`src/rtl/clint_trap_sequencer_pkg.sv`:
```
// Shared definitions for the machine-mode trap sequencer: CSR addresses, mstatus
// bit positions, cause codes, FSM states and the pure CSR/target helper functions.
package clint_trap_sequencer_pkg;

  localparam logic [11:0] CSR_MSTATUS = 12'h300;
  localparam logic [11:0] CSR_MTVEC   = 12'h305;
  localparam logic [11:0] CSR_MEPC    = 12'h341;
  localparam logic [11:0] CSR_MCAUSE  = 12'h342;

  localparam int unsigned MSTATUS_MIE  = 3;
  localparam int unsigned MSTATUS_MPIE = 7;

  localparam logic [31:0] CAUSE_M_EXT   = 32'h8000_000B;
  localparam logic [31:0] CAUSE_M_TIMER = 32'h8000_0007;
  localparam logic [31:0] CAUSE_ECALL_M = 32'd11;

  localparam logic [1:0] MTVEC_MODE_VECTORED = 2'd1;

  typedef enum logic [2:0] {
    ST_IDLE,
    ST_ENT_EPC,
    ST_ENT_CAUSE,
    ST_ENT_STAT,
    ST_ENT_JUMP,
    ST_RET_STAT,
    ST_RET_JUMP
  } state_e;

  function automatic logic [31:0] align4(input logic [31:0] addr);
    return addr & 32'hFFFF_FFFC;
  endfunction

  // Vectored mode only applies to interrupts; synchronous traps always use the base.
  function automatic logic [31:0] trap_target(input logic [31:0] mtvec,
                                              input logic [31:0] cause,
                                              input logic        is_irq);
    logic [31:0] base;
    base = align4(mtvec);
    if (is_irq && (mtvec[1:0] == MTVEC_MODE_VECTORED))
      return base + {25'd0, cause[4:0], 2'b00};
    return base;
  endfunction

  function automatic logic [31:0] mstatus_on_entry(input logic [31:0] mstatus);
    logic [31:0] r;
    r               = mstatus;
    r[MSTATUS_MPIE] = mstatus[MSTATUS_MIE];
    r[MSTATUS_MIE]  = 1'b0;
    return r;
  endfunction

  function automatic logic [31:0] mstatus_on_return(input logic [31:0] mstatus);
    logic [31:0] r;
    r               = mstatus;
    r[MSTATUS_MIE]  = mstatus[MSTATUS_MPIE];
    r[MSTATUS_MPIE] = 1'b1;
    return r;
  endfunction

endpackage

```
`src/rtl/clint_trap_sequencer.sv`:
```
// Trap-entry / trap-return sequencer: walks the CSR write port through
// mepc/mcause/mstatus updates while stalling, then redirects and flushes.
module clint_trap_sequencer
  import clint_trap_sequencer_pkg::*;
(
  input  logic        clk,
  input  logic        rst,
  input  logic        ext_irq,
  input  logic        timer_irq,
  input  logic        ecall_id,
  input  logic        mret_id,
  input  logic [31:0] epc_in,
  input  logic        interrupt_enable,
  input  logic [31:0] clint_csr_mstatus,
  input  logic [31:0] clint_csr_mepc,
  input  logic [31:0] clint_csr_mtvec,
  input  logic        csr_we_ex,
  output logic        we_clint,
  output logic [11:0] wa_clint,
  output logic [31:0] wd_clint,
  output logic        stall,
  output logic        flush,
  output logic        redirect_valid,
  output logic [31:0] redirect_pc,
  output logic        trap_ack
);

  state_e      state;
  logic [31:0] epc_q;
  logic [31:0] cause_q;
  logic        irq_q;

  logic take_irq;
  logic accept;

  assign take_irq = interrupt_enable && (ext_irq || timer_irq);
  assign accept   = !rst && (state == ST_IDLE) && (take_irq || ecall_id || mret_id);
  assign trap_ack = accept;

  // NOTE: state and latched request data use non-blocking assignments so every
  // register samples pre-edge values; blocking here would create order races.
  always_ff @(posedge clk) begin
    if (rst) begin
      state   <= ST_IDLE;
      epc_q   <= 32'd0;
      cause_q <= 32'd0;
      irq_q   <= 1'b0;
    end else begin
      case (state)
        ST_IDLE: begin
          if (take_irq) begin
            epc_q   <= epc_in;
            cause_q <= ext_irq ? CAUSE_M_EXT : CAUSE_M_TIMER;
            irq_q   <= 1'b1;
            state   <= ST_ENT_EPC;
          end else if (ecall_id) begin
            epc_q   <= epc_in;
            cause_q <= CAUSE_ECALL_M;
            irq_q   <= 1'b0;
            state   <= ST_ENT_EPC;
          end else if (mret_id) begin
            state   <= ST_RET_STAT;
          end
        end
        // Write states hold while EX owns the CSR write port.
        ST_ENT_EPC:   if (!csr_we_ex) state <= ST_ENT_CAUSE;
        ST_ENT_CAUSE: if (!csr_we_ex) state <= ST_ENT_STAT;
        ST_ENT_STAT:  if (!csr_we_ex) state <= ST_ENT_JUMP;
        ST_ENT_JUMP:  state <= ST_IDLE;
        ST_RET_STAT:  if (!csr_we_ex) state <= ST_RET_JUMP;
        ST_RET_JUMP:  state <= ST_IDLE;
        default:      state <= ST_IDLE;
      endcase
    end
  end

  // NOTE: every output gets a default before the case so no path leaves one
  // unassigned, which would otherwise infer a latch.
  always_comb begin
    we_clint       = 1'b0;
    wa_clint       = 12'd0;
    wd_clint       = 32'd0;
    stall          = 1'b0;
    flush          = 1'b0;
    redirect_valid = 1'b0;
    redirect_pc    = 32'd0;
    if (!rst) begin
      stall = (state != ST_IDLE);
      case (state)
        ST_ENT_EPC: if (!csr_we_ex) begin
          we_clint = 1'b1;
          wa_clint = CSR_MEPC;
          wd_clint = epc_q;
        end
        ST_ENT_CAUSE: if (!csr_we_ex) begin
          we_clint = 1'b1;
          wa_clint = CSR_MCAUSE;
          wd_clint = cause_q;
        end
        // mstatus is read live so an earlier EX write to it is not lost.
        ST_ENT_STAT: if (!csr_we_ex) begin
          we_clint = 1'b1;
          wa_clint = CSR_MSTATUS;
          wd_clint = mstatus_on_entry(clint_csr_mstatus);
        end
        ST_RET_STAT: if (!csr_we_ex) begin
          we_clint = 1'b1;
          wa_clint = CSR_MSTATUS;
          wd_clint = mstatus_on_return(clint_csr_mstatus);
        end
        ST_ENT_JUMP: begin
          flush          = 1'b1;
          redirect_valid = 1'b1;
          redirect_pc    = trap_target(clint_csr_mtvec, cause_q, irq_q);
        end
        ST_RET_JUMP: begin
          flush          = 1'b1;
          redirect_valid = 1'b1;
          redirect_pc    = align4(clint_csr_mepc);
        end
        default: ;
      endcase
    end
  end

endmodule
```
`config.mk`:
```
export PLATFORM = asap7
export DESIGN_NAME = clint_trap_sequencer
export DESIGN_NICKNAME = d
export VERILOG_FILES = /design/src/rtl/clint_trap_sequencer_pkg.sv /design/src/rtl/clint_trap_sequencer.sv
export SDC_FILE = /design/constraint.sdc
export NUM_CORES = 1
export LEC_CHECK = 0
export ABC_AREA = 1
export BUFFER_PORTS_ARGS = -buffer_cell BUFx2_ASAP7_75t_R
export CAP_MARGIN = 20
export CORE_UTILIZATION = 50
export CORNER = TC
export DETAILED_ROUTE_END_ITERATION = 16
export PLACE_DENSITY = 0.94
export SETUP_SLACK_MARGIN = 2.0
export SYNTH_ARGS = -nofsm -noshare
export SYNTH_HDL_FRONTEND = slang
export SYNTH_SLANG_ARGS = --single-unit
```
`constraint.sdc`:
```
# times in ps, capacitances in fF
create_clock -name clk -period 340 [get_ports clk]
set_clock_uncertainty 10 [all_clocks]
set_input_delay 17 -clock clk [delete_from_list [all_inputs] [get_ports clk]]
set_output_delay 17 -clock clk [all_outputs]
set_load 1 [all_outputs]
```
### Word-level counts from Yosys, hierarchy flattened

Index checks and enable logic that the tools add are counted.

| storage, ports and cells | value |
|---|---|
| logic and storage cells | 72 |
| register bits after elaboration | 68 |
| input bits | 136 |
| output and inout bits | 81 |

| cells by class | value |
|---|---|
| mux-type cells | 39 |
| reduce and logical (&&, ||, !) cells | 16 |
| add/sub/neg operators | 1 |
| equality and inequality tests | 12 |

Operator list:

| kind | count |
|---|---|
| two-way mux 32 bit | 12 |
| case mux 32 bit (4 select lines) | 1 |
| case mux 32 bit (2 select lines) | 1 |
| two-way mux 10 bit | 4 |
| adder 32 x 7 -> 32 bit | 1 |
| case mux 10 bit (3 select lines) | 1 |
| two-way mux 3 bit | 7 |
| case mux 3 bit (5 select lines) | 1 |
| two-way mux 1 bit | 11 |
| == test 3 bit (second input constant) | 3 |
| inequality test 2 bit (second input constant) | 4 |
| == test 3 x 2 -> 1 bit (second input constant) | 2 |
| AND reduction 5 bit | 1 |
| logical AND 1 bit | 4 |
| two-way mux 4 bit | 1 |
| inequality test 4 bit (second input constant) | 1 |
| OR reduction 2 bit | 2 |
| OR reduction 4 bit | 1 |
| == test 3 x 1 -> 1 bit (second input constant) | 1 |
| logical NOT 3 bit | 1 |
| logical OR 1 bit | 3 |
| nonzero test 3 bit | 1 |
| == test 2 x 1 -> 1 bit (second input constant) | 1 |
| AND reduction 2 bit | 1 |
| 2 further kinds | 2 |

### Longest topological paths before layout

| depth | value |
|---|---|
| word-level depth | 8 |
| mapped depth | 10 |
| gate-level depth less buffers | 10 |

### Worst setup path before layout

Ideal clock, no wire load.

| timing path | value |
|---|---|
| path type | reg2out |
| start point | reg cause_q[1] |
| end point | out redirect_pc[11] |
| stages on the path, launching flop included | 9 |
| path slack | 33.9 ps |
| arrival time | 279.1 ps |
| buffers on the path | 0 |
| cells stage by stage | DFFHQNx1 > INVx3 > OAI21x1 > NOR2x1 > OAI21x1 > NOR3x1 > AO21x1 > AO21x1 > AOI21x1 |

| on the way | value |
|---|---|
| cells in the longest elaborated chain, start to end | 5 |

RTL lines:

| what | line | source |
|---|---|---|
| start, declared | clint_trap_sequencer.sv:30 | `logic [31:0] cause_q;` |
| start signal, assigned | clint_trap_sequencer.sv:53 | `cause_q <= ext_irq ? CAUSE_M_EXT : CAUSE_M_TIMER;` |
| adder 32 x 7 -> 32 bit | clint_trap_sequencer_pkg.sv:40 | `return base + {25'd0, cause[4:0], 2'b00};` |
| two-way mux 32 bit | clint_trap_sequencer_pkg.sv:39 | `if (is_irq && (mtvec[1:0] == MTVEC_MODE_VECTORED))` |
| two-way mux 32 bit | clint_trap_sequencer_pkg.sv:41 | `return base;` |
| case mux 32 bit (2 select lines) | clint_trap_sequencer.sv:89 | `case (state)` |
| two-way mux 32 bit | clint_trap_sequencer.sv:87 | `if (!rst) begin` |
| end, declared | clint_trap_sequencer.sv:24 | `output logic [31:0] redirect_pc,` |

No other way between the ends. The select of a mux whose other input is x is not followed.

### Worst setup path in the final report

| timing path | value |
|---|---|
| start point | reg cause_q[3] |
| end point | out redirect_pc[28] |

Same word-level chain as after synthesis.

==> results_dict.tcl <==
set metrics [dict create \
    ys_ff_latch 39 \
    antenna_left 0 \
    port_buffers 205 \
    dp_hpwl_um 1320 \
    start_util 0.513 \
    register_area_um2 11.4 \
    grt_pass1_vias 6031 \
    path_cells "INVx2 > NAND2x2 > NAND2x2 > OAI21x1 > BUFx6f > NOR3x2 > NAND3x1 > INVx1 > NAND2x1 > NAND2x1 > AOI21x1 > BUFx3" \
    fin_nets 969 \
    clk_pin_slew_worst_paths_ps 26 \
    grt-ovfl-total 0 \
    cap_violations 0 \
    final_core_util 0.718 \
    report.final.slew_viol_count 0 \
    cts_tree "built" \
    cp-startpoint "cause_q[3]$_SDFFE_PP0P_" \
    leakagePower_nw 80.3 \
    wl_m3_um 905 \
    place_ws_ps -4.77 \
    hold_violations 0 \
    dieHeight_um 13.0 \
    synth_top_area_frac 0.186 \
    setup_ws_ps -23.7 \
    clk_latency_ps 55 \
    via_per_inst 6.78 \
    timing.final.crit_period_ps 364 \
    wl_per_cell_um 1.97 \
    rsz0062_at_grt "yes" \
    diodes 0 \
    hp-class "input pin to register" \
    final-setup-viol-count 26 \
    synth_cell_types 29 \
    dr_total_vias 6192 \
    r2r-start "state[0]$_SDFFE_PP0P_" \
    irDropWorstVdd_uv 5300 \
    gp_congestion 0.568 \
    path_buf_inv 4 \
    syn_area_um2 61.0 \
    power.total_w 0.000941 \
    cp_top_family "simple AND/OR/NAND/NOR gates" \
    synthTopCellsByArea "DFFHQNx1, NAND2x1, OA21x2, AOI21x1, NOR2x1" \
    hold_slack_ps 2.72 \
    h-tree-depth 2 \
    drc 0 \
    syn_to_final_growth_pct 39.8 \
    multiInputGateArea_um2 43.9 \
    status "finished, violations left" \
    syn_inst 580 \
    required_ps 313 \
    hold_start "epc_in[7]" \
    cts_buffers 5 \
    critical-path-slowest-cell "DFFHQNx1" \
    drive_gt1_frac 0.511 \
    fillers 534 \
    cp_data_arrival_time_ps 337 \
    yosysWarnings 1 \
    cp_max_fo 8 \
    max_freq_mhz 2750 \
    cts-root-buf "BUFx4" \
    cp-end-kind "output pin" \
    dr_wl_m4_um 299 \
    cts.path.max_buffers 2 \
    critPathKind "register to output pin" \
    tightest_slew_ps 121 \
    rows 40 \
    drt_wl_total_um 1800 \
    violations "setup timing" \
    cts.sinks 39 \
    powerDensity_nw_per_um2 11000 \
    first_pass_iters 6 \
    io_pins 217 \
    cpPeakStageDelay_ps 60 \
    m2_length_um 510 \
    worstSetupStartpointType "register" \
    grt_max_degree 43 \
    relSlewSlack 0.623 \
    finalCritPeriodShare 1.07 \
    syn_area_per_cell_um2 0.105 \
    synth_top_cell_by_area "DFFHQNx1" \
    coreArea_um2 119 \
    die_x_um 13.0 \
    die-area_um2 170 \
    drt_iter0_drc 132 \
    grt_util_all_layers 0.123 \
    seq_area_frac_synth 0.186 \
    grt_pass1_wl_um 2740 \
]
[cell usage after synthesis (all sizes together)]
| library cell | number |
|---|---|
| DFFHQN | 39 |
| TIELO | 1 |
| NOR2 | 43 |
| BUF | 46 |
| NAND3 | 20 |
| OA211 | 9 |
| AO21 | 20 |
| AND4 | 8 |
| OR3 | 3 |
| XOR2 | 5 |
| OAI21 | 14 |
| XNOR2 | 2 |
| INV | 88 |
| NOR3 | 8 |
| AO22 | 2 |
| AO221 | 2 |
| AND3 | 18 |
| OR2 | 4 |
| AO32 | 27 |
| AOI21 | 48 |
| OA21 | 65 |
| OR4 | 3 |
| NAND2 | 86 |
| AND2 | 19 |
[per-layer routing]
layer | track usage | share of wire
M2 | 0.231 | 0.28
M3 | 0.266 | 0.50
M4 | 0.0657 | 0.17
M5 | 0.0371 | 0.045
M6 | 0 | 0
M7 | 0 | 0
[final timing paths]
path | to | slack, ps | depth (start not counted)
worst max-delay path | redirect_pc[28] | -24 | 12
worst min-delay path | epc_q[7]$_SDFFE_PP0P_ | 3 | 4
worst max register to register | epc_q[11]$_SDFFE_PP0P_ | 42 | 6
worst min register to register | epc_q[23]$_SDFFE_PP0P_ | 57 | 2
[report_power, final]
group / internal (W) / total [W] / switching [W] / leakage (nW)
sequential: 0.000243 / 0.000267 / 0.0000238 / 8.83
clock: 0.0000571 / 0.000104 / 0.0000469 / 1.39
combinational: 0.000267 / 0.000570 / 0.000303 / 70.1
total: 0.000567 / 0.000941 / 0.000374 / 80.3
[logic make-up (layout without fill, tap and decap cells)]
logic type,after synthesis,in the layout,share of synthesized area
other,1,9,0.000717
AOI/OAI and AO/OA,187,187,0.334
and+or+nand+nor,212,212,0.341
xor gates and xnor gates,7,7,0.0184
DFF,39,39,0.186
buffers and inverters,134,379,0.120
[sequential cells by signal, indices dropped and copies added, names as in the netlist]
name     count
cause_q      4
epc_q       32
state        3
[layout by cell type, fill, tap and decap left out, types with 3 or more instances in the layout]
| master | instances |
|---|---|
| BUFx4 | 5 |
| NAND3x1 | 18 |
| NOR3x2 | 3 |
| AO32x1 | 27 |
| DFFHQNx1 | 39 |
| XOR2x2 | 5 |
| NAND2x1 | 79 |
| OR3x1 | 3 |
| BUFx3 | 48 |
| INVx1 | 77 |
| AND3x1 | 15 |
| AND4x1 | 8 |
| INVx3 | 3 |
| AOI21x1 | 48 |
| INVx2 | 8 |
| NOR2x1 | 38 |
| TIELOx1 | 9 |
| NOR2x2 | 5 |
| AND2x2 | 18 |
| NAND2x2 | 7 |
| OAI21x1 | 14 |
| BUFx2 | 226 |
| OA211x2 | 9 |
| NOR3x1 | 5 |
| OR4x1 | 3 |
| BUFx6f | 9 |
| OA21x2 | 65 |
| OR2x2 | 4 |
| AO21x1 | 20 |
[worst register-to-register path, delay by kind of cell, from the launching register on]
family / cells / stage delay [ps]
AO/OA/AOI/OAI: 2 / 73
buffers and inverters: 2 / 84
flip-flops: 1 / 57
AND/OR/NAND/NOR: 2 / 64
[final cells by class]
class	count	share of cell area
inverters	88	0.0477
well taps	80	0.0273
repair buffers	284	0.261
clock buffers	6	0.0111
flip-flops and latches	39	0.133
tie cells	9	0.00461
clock inverters	1	0.000854
multi-input cells	406	0.515
[repair_timing]
item                                    CTS  global route
hold buffers                             41             0
hold endpoints to repair                 34             0
endpoints found under the setup margin   61            36
setup buffers                            15            10
pin swaps                                32            22
resized for setup                        42            15
[stage by stage]
stage / area, um^2 / instances / TNS [ps]
floorplan: 61.4 / 588 / 0
global placement: 76.7 / 841 / 0
detailed placement: 76.7 / 841 / -19.4
CTS: 83.9 / 904 / -352
global route: 85.4 / 913 / -723
finish: 85.4 / 913 / -406
Note: power is estimated with default switching activity, not from simulation.
